$ cat src/rtl/demux_router_pkg.sv
// demux_router_pkg -- shared types and constants for the demux_router slice.
//   ch_state_t : per-channel holding-register state (EMPTY / FULL)
//   CNT_W      : width of each channel's delivered-word counter
//   sat_inc    : saturating increment used by the optional counter
package demux_router_pkg;

  typedef enum logic [0:0] {
    EMPTY = 1'b0,
    FULL  = 1'b1
  } ch_state_t;

  localparam int CNT_W = 8;

  // Increment that sticks at all-ones instead of wrapping.
  function automatic logic [CNT_W-1:0] sat_inc(input logic [CNT_W-1:0] v);
    if (v == {CNT_W{1'b1}}) begin
      return v;
    end else begin
      return v + {{(CNT_W-1){1'b0}}, 1'b1};
    end
  endfunction

endpackage

$ cat src/rtl/demux_channel.sv
// demux_channel -- one output channel of demux_router: a one-entry holding
// register with an EMPTY/FULL state machine and an optional delivered-word
// counter (built only when DEMUX_ROUTER_COUNT_EN is defined).
// Ports:
//   clk, rst        : clock, synchronous active-high reset
//   load            : the router accepted a word for this channel this cycle
//   load_data       : word to capture on load
//   out_ready       : sink ready
//   out_valid       : register holds a word (state == FULL)
//   out_data        : held word; keeps its last value while EMPTY
//   out_cnt         : delivered-word count (constant 0 without the macro)
// The router only asserts load while this channel is EMPTY or draining, so a
// load never overwrites an undelivered word.
module demux_channel
  import demux_router_pkg::*;
#(
  parameter int WIDTH = 16
) (
  input  logic             clk,
  input  logic             rst,
  input  logic             load,
  input  logic [WIDTH-1:0] load_data,
  input  logic             out_ready,
  output logic             out_valid,
  output logic [WIDTH-1:0] out_data,
  output logic [CNT_W-1:0] out_cnt
);

  ch_state_t        state_r;
  logic [WIDTH-1:0] data_r;

  // Holding-register state machine and data capture.
  always_ff @(posedge clk) begin
    if (rst) begin
      state_r <= EMPTY;
      data_r  <= {WIDTH{1'b0}};
    end else begin
      case (state_r)
        EMPTY: begin
          if (load) state_r <= FULL;
          else      state_r <= EMPTY;
        end
        FULL: begin
          // A load in the same cycle as a drain keeps the channel FULL.
          if (load)           state_r <= FULL;
          else if (out_ready) state_r <= EMPTY;
          else                state_r <= FULL;
        end
        default: state_r <= EMPTY;
      endcase
      if (load) data_r <= load_data;
      else      data_r <= data_r;
    end
  end

  assign out_valid = (state_r == FULL);
  assign out_data  = data_r;

`ifdef DEMUX_ROUTER_COUNT_EN
  logic [CNT_W-1:0] cnt_r;

  // Count completed sink handshakes, saturating at all-ones.
  always_ff @(posedge clk) begin
    if (rst) begin
      cnt_r <= {CNT_W{1'b0}};
    end else if (out_valid && out_ready) begin
      cnt_r <= sat_inc(cnt_r);
    end else begin
      cnt_r <= cnt_r;
    end
  end

  assign out_cnt = cnt_r;
`else
  assign out_cnt = {CNT_W{1'b0}};
`endif

endmodule

$ cat src/rtl/demux_router.sv
// demux_router -- routes a valid/ready source stream to one of NCH = 2**SEL_W
// output channels chosen by in_sel. Each channel buffers one word, so a
// stalled sink only blocks words addressed to it.
// Optional feature macro: DEMUX_ROUTER_COUNT_EN (per-channel delivered-word
// counters on out_cnt; without it out_cnt is constant 0).
// Ports:
//   clk, rst   : clock, synchronous active-high reset
//   in_valid   : source word valid
//   in_ready   : router accepts a word this cycle (does not look at in_valid)
//   in_data    : source word
//   in_sel     : destination channel index
//   out_valid  : per-channel valid, bit i = channel i
//   out_ready  : per-channel sink ready
//   out_data   : channel i at [i*WIDTH +: WIDTH]
//   out_cnt    : channel i count at [i*8 +: 8]
module demux_router
  import demux_router_pkg::*;
#(
  parameter int WIDTH = 16,
  parameter int SEL_W = 2,
  localparam int NCH  = 2 ** SEL_W
) (
  input  logic               clk,
  input  logic               rst,
  input  logic               in_valid,
  output logic               in_ready,
  input  logic [WIDTH-1:0]   in_data,
  input  logic [SEL_W-1:0]   in_sel,
  output logic [NCH-1:0]     out_valid,
  input  logic [NCH-1:0]     out_ready,
  output logic [NCH*WIDTH-1:0] out_data,
  output logic [NCH*CNT_W-1:0] out_cnt
);

  logic           accept_s;
  logic [NCH-1:0] load_s;

  // The addressed channel can take a word if it is empty or draining now.
  assign in_ready = ~out_valid[in_sel] | out_ready[in_sel];
  assign accept_s = in_valid & in_ready;

  for (genvar i = 0; i < NCH; i++) begin : g_ch
    assign load_s[i] = accept_s & (in_sel == SEL_W'(i));

    demux_channel #(
      .WIDTH (WIDTH)
    ) u_ch (
      .clk       (clk),
      .rst       (rst),
      .load      (load_s[i]),
      .load_data (in_data),
      .out_ready (out_ready[i]),
      .out_valid (out_valid[i]),
      .out_data  (out_data[i*WIDTH +: WIDTH]),
      .out_cnt   (out_cnt[i*CNT_W +: CNT_W])
    );
  end

endmodule

$ cat config.mk
export PLATFORM = ihp-sg13g2
export DESIGN_NAME = demux_router
export DESIGN_NICKNAME = d
export VERILOG_FILES = /design/src/rtl/demux_router_pkg.sv /design/src/rtl/demux_channel.sv /design/src/rtl/demux_router.sv
export SDC_FILE = /design/constraint.sdc
export NUM_CORES = 1
export LEC_CHECK = 0
export ABC_AREA = 1
export ABC_CLOCK_PERIOD_IN_PS = 2150
export BUFFER_PORTS_ARGS = -buffer_cell sg13g2_buf_2
export CAP_MARGIN = 0
export CORE_ASPECT_RATIO = 2
export CORE_MARGIN = 20
export CORE_UTILIZATION = 55
export CTS_CLUSTER_DIAMETER = 40
export CTS_CLUSTER_SIZE = 4
export DETAILED_ROUTE_END_ITERATION = 7
export GPL_TIMING_DRIVEN = 0
export HOLD_SLACK_MARGIN = 0.15
export PLACE_DENSITY = 0.92
export SYNTH_ARGS = -nofsm -noshare
export SYNTH_HDL_FRONTEND = slang
export SYNTH_HIERARCHICAL = 1
export SYNTH_SLANG_ARGS = --single-unit
$ cat constraint.sdc
create_clock -name clk -period 2.15 [get_ports clk]
set_clock_uncertainty 0.15 [all_clocks]
set_input_delay 0.1075 -clock clk [delete_from_list [all_inputs] [get_ports clk]]
set_output_delay 0.1075 -clock clk [all_outputs]
set_load 0.02 [all_outputs]
==> results of run 1 <==
[timing repair]
action,4_1_cts,5_1_grt
setup buffers,0,0
endpoints found under the hold margin,68,0
hold buffers,25,0
[per-stage QoR]
| stage | hold slack [ps] | power [mW] | area [um^2] | util [%] | setup WS, ps |
|---|---|---|---|---|---|
| 6_report | 155.6 | 3.812 | 9683 | 79.37 | 289.8 |
| 5_1_grt | 169.5 | 3.915 | 9683 | 79.37 | 230.9 |
| 4_1_cts | 150.7 | 3.814 | 9683 | 79.37 | 335.4 |
| 3_5_place_dp | 142.4 | 2.196 | 8461 | 69.35 | 337.1 |
| 3_3_place_gp | 135.3 | 2.178 | 8373 | 68.63 | 643.9 |
| 2_1_floorplan | 70.54 | 2.070 | 7539 | - | 880.9 |
[area by class of cell]
class | instances | share of cell area [%]
clock buffer | 17 | 7.738
inverter | 14 | 2.099
multi-input combinational | 223 | 24.26
sequential | 68 | 34.40
clock inverter | 12 | 0.6745
tie | 100 | 7.495
timing repair buffer | 129 | 13.73
buffer | 52 | 9.593
[worst max path at each step]
stage / to / start / depth (start not counted) / slack [ps]
finish: g_ch[0].u_ch/out_data[13] / out_ready[3] / 11 / 290
global route: g_ch[0].u_ch/out_data[14] / out_ready[3] / 11 / 230
CTS: g_ch[2].u_ch/out_data[7] / out_ready[3] / 12 / 340
detailed placement: g_ch[0].u_ch/out_data[5] / in_sel[1] / 12 / 340
global placement: g_ch[0].u_ch/out_valid / in_sel[1] / 11 / 640
floorplan: g_ch[0].u_ch/out_data[10] / g_ch[3].u_ch/out_valid / 9 / 880
[worst register-to-register path, stage by stage (launching register included)]
cell and delay [ps]:
dfrbpq_1 200, nand3_1 60, nand2_1 60, nor2_2 60, nor2_2 60, nor3_1 320
buf_16 180, nor2_1 50, nor3_1 90, dlygate4sd3_1 390
[kinds of logic (layout without fill, tap and decap cells)]
group / after synthesis / in the layout / synth area share, %
other: 8 / 100 / 0.8450
AOI/OAI and AO/OA: 4 / 4 / 0.5281
buffers and inverters: 66 / 224 / 16.48
and+or+nand+nor: 219 / 219 / 33.67
DFF: 68 / 68 / 48.48
[synth_stat cells]
cell / count / area, um^2
nand2_1: 8 / 58.06
tiehi: 4 / 29.03
nor2_1: 54 / 391.9
nor2b_1: 3 / 27.22
nor3_2: 40 / 653.2
inv_1: 8 / 43.55
buf_4: 4 / 58.06
inv_4: 2 / 21.77
inv_16: 4 / 137.9
tielo: 4 / 29.03
buf_1: 32 / 232.2
buf_16: 12 / 544.3
nor2_2: 79 / 860.0
dfrbpq_1: 68 / 3331
a21oi_1: 4 / 36.29
buf_8: 4 / 94.35
nor3_1: 29 / 263.1
nand3_1: 3 / 27.22
nand2_2: 3 / 32.66
[placed cells by master, fill, tap and decap left out]
| cell | netlist | final |
|---|---|---|
| a21oi_1 | 4 | 4 |
| buf_1 | 32 | 44 |
| buf_16 | 12 | 28 |
| buf_2 | 0 | 92 |
| buf_4 | 4 | 4 |
| buf_8 | 4 | 5 |
| dfrbpq_1 | 68 | 68 |
| dlygate4sd3_1 | 0 | 25 |
| inv_1 | 8 | 20 |
| inv_16 | 4 | 4 |
| inv_4 | 2 | 2 |
| nand2_1 | 8 | 8 |
| nand2_2 | 3 | 3 |
| nand3_1 | 3 | 3 |
| nor2_1 | 54 | 54 |
| nor2_2 | 79 | 79 |
| nor2b_1 | 3 | 3 |
| nor3_1 | 29 | 29 |
| nor3_2 | 40 | 40 |
| tiehi | 4 | 68 |
| tielo | 4 | 32 |
[metal layers]
metal   wire, um  up-vias  track usage, %
Metal4      1202        0          0.7099
Metal3      5853      122           11.73
Metal1         -     1582               -
Metal2      9586     1394           30.79
Metal5         0        -               0
[power breakdown]
part / switching [mW] / total [mW] / internal, mW
logic: 0.230 / 0.403 / 0.173
clock network: 0.463 / 1.59 / 1.13
registers: 0.0251 / 1.82 / 1.79
total: 0.718 / 3.81 / 3.09
[registers in the layout, indices dropped and copies added (netlist names)]
signal,flops
g_ch.u_ch/out_valid,4
g_ch.u_ch/out_data,64
==> flow_summary.yaml, run 1 <==
status:
  violations: "fanout limit"
  outcome: "complete, but fails checks"
synthesis:
  yosysWarnings: 7
  synth_area_um2: 6871
  ys_seq_elements: 68
  synth.distinct_cells: 19
  yosysSeqAreaShare_pct: 48.48
  syn_area_per_cell_um2: 18.83
  syn_inst: 365
critical_path:
  crit_chain: "dlygate4sd3_1 -> buf_2 -> nor2b_1 -> nor2_1 -> nand2_1 -> nor2_2 -> nor3_1 -> buf_16 -> nor2_1 -> nor3_1 -> dlygate4sd3_1"
  r2r_cells: 9
  cp_max_fo: 8
  critPathMaxStageDelay_ps: 390
  crit_family: "buffers and inverters"
  critPathLaunchType: "input port"
  cp_num_buf_inv: 4
  crit_type: "input port to flop"
  reg2reg_to: "g_ch[0].u_ch/out_data[13]"
  critPathCaptureType: "flop"
  r2r_slack_ps: 400
  cp_slowest_cell: "dlygate4sd3_1"
  crit_required_ps: 2170
  arrival_ps: 1880
  reg2reg_from: "g_ch[2].u_ch/out_valid"
detailed_routing:
  vias_per_cell: 5.037
  routedWlPerCell_um: 27.06
  routed_wl_mm: 16.64
  drt_iter0_markers: 289
  firstDrtPassIters: 4
  dr_total_vias: 3098
  antenna_left: 0
  drc: 0
clocking:
  clk_pin_slew_ps: 30
  numCtsBuffers: 17
  clockBufferDepth: 2
  cts_resized: 0
  root_buffer: "buf_8"
  cts_tree: "done"
  cts_sinks: 68
  clock_latency_ps: 290
  h-tree-depth: 4
place:
  place_hpwl_mm: 12.82
  port_buffers: 92
  dp.cells: 561
  gp_congestion: 0.5589
hold_path:
  hold_depth: 2
  hold-path-endpoint: "g_ch[2].u_ch/out_data[5]"
  worstHoldStart: "g_ch[2].u_ch/out_data[5]"
  min_path_type: "flop to flop"
floorplanning:
  start_util_pct: 56.32
  die_h_um: 198.1
  ios: 126
  die_w_um: 119.0
  core-area_um2: 12200
  dieArea_um2: 23580
  rows: 41
  tap_cells: 0
sta:
  drv_fanout: 1
  slew-limit-headroom_pct: 84.22
  setup_tns_ps: 0
  fmax_mhz: 537.6
  rsz0062_at_grt: "false"
  period_needed_ps: 1860
  hold_viol: 0
  setup_viol: 0
  fin_crit_sh_pct: 86.52
  slew_viol_final: 0
  worst_pin_slew_ps: 395.7
job:
  cap_violations: 0
cells_and_area:
  multi_input_area_um2: 2350
  n_antenna_cell: 0
  nFillCells: 492
  layout.nets: 630
  fin_cells: 615
  synthToLayoutAreaGrowth_pct: 40.93
  drive_gt1_share_pct: 41.79
  seq_area_um2: 3331
power:
  peakVddDrop_mv: 2.525
  power_density_nw_per_um2: 393.7
  p_leak_nw: 247.3
grt:
  grt_overflow: 0
  grt_pass1_wl_mm: 24.65
  track_usage_pct: 10.16
  grt_max_degree: 17
  antenna_found_initial: 0
  grt_pass1_vias: 3109
Power figures use the tool's default switching activity.
==> inputs of run 2 (changes only) <==
RECOVER_POWER = 25   (was unset)
REMOVE_ABC_BUFFERS = 1   (was unset)
==> run 2 against run 1 <==
Against the previous run:
- the flow still finishes with violations (fanout limit)
- flip-flop and latch count did not move
- design area decreased by 7.8%
- critical path type is now flop to flop
- worst setup slack lost 210 ps
- global-route usage down 0.50 points
==> flow_summary.yaml, run 2 (synthesized netlist as in run 1, its figures left out) <==
floorplanning:
  ios: 126
  start_util_pct: 56.32
  die_h_um: 198.1
  core-area_um2: 12200
  tap_cells: 0
  dieArea_um2: 23580
  rows: 41
  die_w_um: 119.0
critical_path:
  crit_required_ps: 2170
  arrival_ps: 2090
  cp_slowest_cell: "dlygate4sd3_1"
  reg2reg_to: "g_ch[2].u_ch/out_data[2]"
  r2r_slack_ps: 80
  critPathMaxStageDelay_ps: 380
  crit_type: "flop to flop"
  critPathLaunchType: "flop"
  critPathCaptureType: "flop"
  reg2reg_from: "g_ch[3].u_ch/out_valid"
  r2r_cells: 11
  cp_max_fo: 8
  crit_chain: "nand3_1 -> nand2_1 -> nor2_2 -> nor2_2 -> nor3_1 -> buf_2 -> inv_16 -> buf_1 -> nor2_1 -> nor3_1 -> dlygate4sd3_1"
detailed_routing:
  drc: 0
  antenna_left: 0
  vias_per_cell: 5.103
  routed_wl_mm: 16.23
  firstDrtPassIters: 4
  routedWlPerCell_um: 27.79
  dr_total_vias: 2980
  drt_iter0_markers: 207
cells_and_area:
  multi_input_area_um2: 2364
  synthToLayoutAreaGrowth_pct: 30.00
  n_antenna_cell: 0
  utilization_pct: 73.22
  layout_common_cells: "nor2_2 (79), dfrbpq_1 (68), tiehi (68)"
  layout_commonest_cell: "nor2_2"
  seq_area_um2: 3331
  nFillCells: 530
  layout.nets: 599
  drive_gt1_share_pct: 36.99
  largest_reg_flops: 64
  fin_area_um2: 8932
sta:
  fmax_mhz: 484.1
  hold_viol: 0
  worst_pin_slew_ps: 287.2
  slew_viol_final: 0
  fin_crit_sh_pct: 96.07
  period_needed_ps: 2066
  setup_tns_ps: 0
  drv_fanout: 1
  rsz0062_at_grt: "false"
  slew-limit-headroom_pct: 88.55
  hold_ws_ps: 151.2
  setup_viol: 0
clocking:
  root_buffer: "buf_8"
  clock_latency_ps: 290
  cts_sinks: 68
  cts_tree: "done"
  numCtsBuffers: 17
  clockBufferDepth: 2
  clk_pin_slew_ps: 30
  h-tree-depth: 4
grt:
  grt_pass1_wl_mm: 23.46
  grt_max_degree: 17
  metal4_usage_pct: 0.5274
  use_metal3_pct: 12.67
  grt_pass1_vias: 2975
  grt_overflow: 0
  track_usage_pct: 9.658
  use_metal2_pct: 27.40
  gr-max-usage-layer: "Metal2"
  antenna_found_initial: 0
power:
  peakVddDrop_mv: 7.075
  intPower_mw: 3.046
  p_clk_share_pct: 42.4
  combPwrFrac_pct: 9.2
  p_leak_nw: 276.2
  p_sw_mw: 0.7067
  p_seq_share_pct: 48.4
  power_density_nw_per_um2: 420.1
  netSwitchingFraction_pct: 18.83
hold_path:
  worstHoldStart: "g_ch[0].u_ch/out_data[6]"
  hold-path-endpoint: "g_ch[0].u_ch/out_data[6]"
  hold_depth: 2
  min_path_type: "flop to flop"
place:
  placed_cell_area_um2: 7657
  gp_congestion: 0.5698
  port_buffers: 93
  place_hpwl_mm: 11.84
job:
  cap_violations: 0
status:
  violations: "fanout limit"
  outcome: "complete, but fails checks"
==> run 2: changes by cell type in the layout (fill, tap and decap cells not counted) <==
cell / delta
buf_2: -26
buf_16: -12
buf_1: +8
buf_8: -4
dlygate4sd3_1: +4
nor3_1: -2
nor3_2: +2
buf_4: -1
==> run 2: stage by stage <==
| stage | setup WS [ps] | total power, mW | cells |
|---|---|---|---|
| floorplan | 11.05 | 2.011 | 405 |
| global placement | -707.8 | 2.133 | 498 |
| detailed placement | -568.6 | 2.140 | 526 |
| CTS | 18.57 | 3.760 | 584 |
| global route | 7.323 | 3.856 | 584 |
| finish | 84.47 | 3.753 | 584 |
==> run 2: worst max-delay path: cells and delay by family, from the launching register on <==
kind | cells | cell delay (ps)
flip-flops | 1 | 190
AND/OR/NAND/NOR | 7 | 660
buffers and inverters | 4 | 930
==> run 2: final cells by class <==
type                    count  area share [%]
repair buffers            150           16.72
inverters                  14           2.275
flip-flops and latches     68           37.29
clock buffers              17           8.389
tie cells                 100           8.125
clock inverters            12          0.7313
multi-input cells         223           26.47
==> run 2: routing by layer <==
layer   wire [um]  vias up
Metal1          -     1511
Metal3       6365       90
Metal2       9100     1379
Metal5          0        -
Metal4        766        0
==> run 2: worst max-delay path by stage <==
stage                      startpoint                         to  slack, ps
4_1_cts        g_ch[2].u_ch/out_valid   g_ch[2].u_ch/out_data[2]         20
6_report       g_ch[3].u_ch/out_valid   g_ch[2].u_ch/out_data[2]         80
3_5_place_dp                in_sel[0]  g_ch[3].u_ch/out_data[14]       -570
2_1_floorplan  g_ch[3].u_ch/out_valid   g_ch[0].u_ch/out_data[0]         10
3_3_place_gp                in_sel[0]  g_ch[3].u_ch/out_data[15]       -710
5_1_grt        g_ch[3].u_ch/out_valid  g_ch[0].u_ch/out_data[13]          7
==> run 2: power by group through the flow <==
stage | registers, mW | logic [mW] | clock network (mW)
after detailed placement | 1.83 | 0.310 | 0
after global routing | 1.82 | 0.375 | 1.66
final | 1.82 | 0.346 | 1.59
after global placement | 1.83 | 0.306 | 0
after floorplan | 1.86 | 0.148 | 0
after CTS | 1.82 | 0.342 | 1.60
==> run 2: repair_timing <==
action / CTS / global route
cloned: 0 / 0
gates resized for setup: 8 / 7
hold endpoints to repair: 68 / 0
pin swaps: 0 / 0
setup endpoints to repair: 38 / 25
hold buffers: 29 / 0
setup buffers: 0 / 0
==> inputs of run 3 (changes only) <==
ABC_CLOCK_PERIOD_IN_PS = 2000   (was 2150)
CORE_UTILIZATION = 53   (was 55)
PLACE_DENSITY = 0.89   (was 0.92)
clock period = 2 ns   (was 2.15 ns; I/O delays follow)
==> run 3 against run 2 <==
Against the previous run:
- the run still ends with fanout limit unresolved
- sequential share of layout area fell by 0.053 points
- count of clock-buffer cells in the layout unchanged
- sequential power is 7% higher
- worst setup slack got worse by 1.3 ps
- first-iteration DRC count decreased by 44%
- global-route usage is 0.72 points lower
- utilization decreased by 1.2 points
- critical path depth up 1
- die area rose by 2.7%
- via count decreased by 4.8%
- highest routed layer is now Metal5
==> flow_summary.yaml, run 3 (synthesized netlist as in run 1, its figures left out) <==
power:
  p_leak_nw: 287.2
  power_density_nw_per_um2: 449.3
  finalPower_mw: 4.019
  peakVddDrop_mv: 4.768
cells_and_area:
  layout.nets: 601
  n_antenna_cell: 0
  synthToLayoutAreaGrowth_pct: 30.18
  utilization_pct: 72.00
  layout_commonest_cell: "nor2_2"
  layout_common_cells: "nor2_2 (79), dfrbpq_1 (68), tiehi (68)"
  largest_reg_flops: 64
  fin_area_um2: 8945
  drive_gt1_share_pct: 36.35
critical_path:
  reg2reg_from: "g_ch[3].u_ch/out_valid"
  crit_chain: "dlygate4sd3_1 -> buf_2 -> nor2b_1 -> nor2_1 -> nand2_1 -> nor2_2 -> nor3_2 -> dlygate4sd3_1 -> inv_16 -> buf_2 -> nor2_1 -> nor3_1"
  crit_family: "buffers and inverters"
  critPathLaunchType: "input port"
  critPathMaxStageDelay_ps: 540
  cp_slowest_cell: "dlygate4sd3_1"
  cp_num_buf_inv: 5
  cp_max_fo: 8
  r2r_cells: 10
  r2r_slack_ps: 160
  arrival_ps: 1920
  crit_required_ps: 2000
  crit_type: "input port to flop"
  critPathCaptureType: "flop"
  reg2reg_to: "g_ch[2].u_ch/out_data[0]"
  crit_start: "out_ready[3]"
  worstSetupPathDepth: 12
  setup.worst_path.end: "g_ch[2].u_ch/out_data[0]"
sta:
  rsz0062_at_grt: "false"
  worst_pin_slew_ps: 397.2
  post-route-worst-setup-slack_ps: 83.19
  drv_fanout: 1
  setup_viol: 0
  fmax_mhz: 521.7
  period_needed_ps: 1917
  setup_tns_ps: 0
  fin_crit_sh_pct: 95.84
  hold_viol: 0
  slew-limit-headroom_pct: 84.16
  slew_viol_final: 0
detailed_routing:
  routedWlPerCell_um: 26.35
  routed_wl_mm: 15.44
  antenna_left: 0
  dr_total_vias: 2837
  drt_iter0_markers: 116
  drc: 0
  vias_per_cell: 4.841
  firstDrtPassIters: 4
place:
  place_hpwl_mm: 11.95
  port_buffers: 93
  gp_congestion: 0.5123
  placed_cell_area_um2: 7664
  post-place-ws_ps: -439.3
grt:
  grt_pass1_vias: 2966
  grt_overflow: 0
  grt_max_degree: 17
  antenna_found_initial: 0
  grt_pass1_wl_mm: 22.23
  track_usage_pct: 8.936
floorplanning:
  tap_cells: 0
  dieArea_um2: 24230
  core-area_um2: 12420
  die_w_um: 120.5
  die_h_um: 201.0
  start_util_pct: 55.31
  rows: 41
  ios: 126
clocking:
  root_buffer: "buf_8"
  cts_tree: "done"
  clk_pin_slew_ps: 30
  cts_sinks: 68
  numCtsBuffers: 17
  postCtsSetupRepairBufs: 0
  clock_latency_ps: 290
  clockBufferDepth: 2
  h-tree-depth: 4
status:
  violations: "fanout limit"
  outcome: "complete, but fails checks"
hold_path:
  worstHoldStart: "g_ch[3].u_ch/out_data[14]"
  min_path_type: "flop to flop"
job:
  cap_violations: 0
-- run 3: worst min path at each step --
stage | end | cells after the start
floorplan | g_ch[0].u_ch/out_valid | 1
global placement | g_ch[2].u_ch/out_data[11] | 2
detailed placement | g_ch[1].u_ch/out_data[0] | 2
CTS | g_ch[0].u_ch/out_data[0] | 2
global route | g_ch[3].u_ch/out_data[3] | 2
finish | g_ch[3].u_ch/out_data[14] | 2
-- run 3: metal layers --
metal	global-route usage, %	part of all wire, %	routed length [um]
Metal2	24.16	56	8705
Metal3	12.77	41	6362
Metal4	0.2169	2.4	367
Metal5	0	0.039	6
-- run 3: tightest hold or removal path: cells and delay by family, from the launching register on --
family           cells  cell delay, ps
flip-flops           1             170
AND/OR/NAND/NOR      2              90
-- run 3: repair_timing --
item / in CTS / in global routing
gates resized for setup: 6 / 4
hold endpoints to repair: 68 / 0
endpoints found under the setup margin: 46 / 16
hold buffers: 30 / 0
-- run 3: final cells by class --
class / instances / area (um^2)
Clock buffer: 17 / 749.3
Clock inverter: 12 / 65.32
Fill cell: 552 / 3478
Inverter: 14 / 203.2
Multi-Input combinational cell: 223 / 2371
Sequential cell: 68 / 3331
Tie cell: 100 / 725.8
Timing Repair Buffer: 152 / 1499
-- run 3: where the power goes --
group	internal [mW]	switching, mW
clock	1.21	0.485
sequential	1.93	0.0258
combinational	0.135	0.234
total	3.27	0.744
-- run 3: metrics by stage --
step	hold WS (ps)	cells
after floorplan	2.717	405
after global placement	144.0	498
after detailed placement	147.7	527
after CTS	156.4	586
after global routing	166.3	586
final	151.3	586
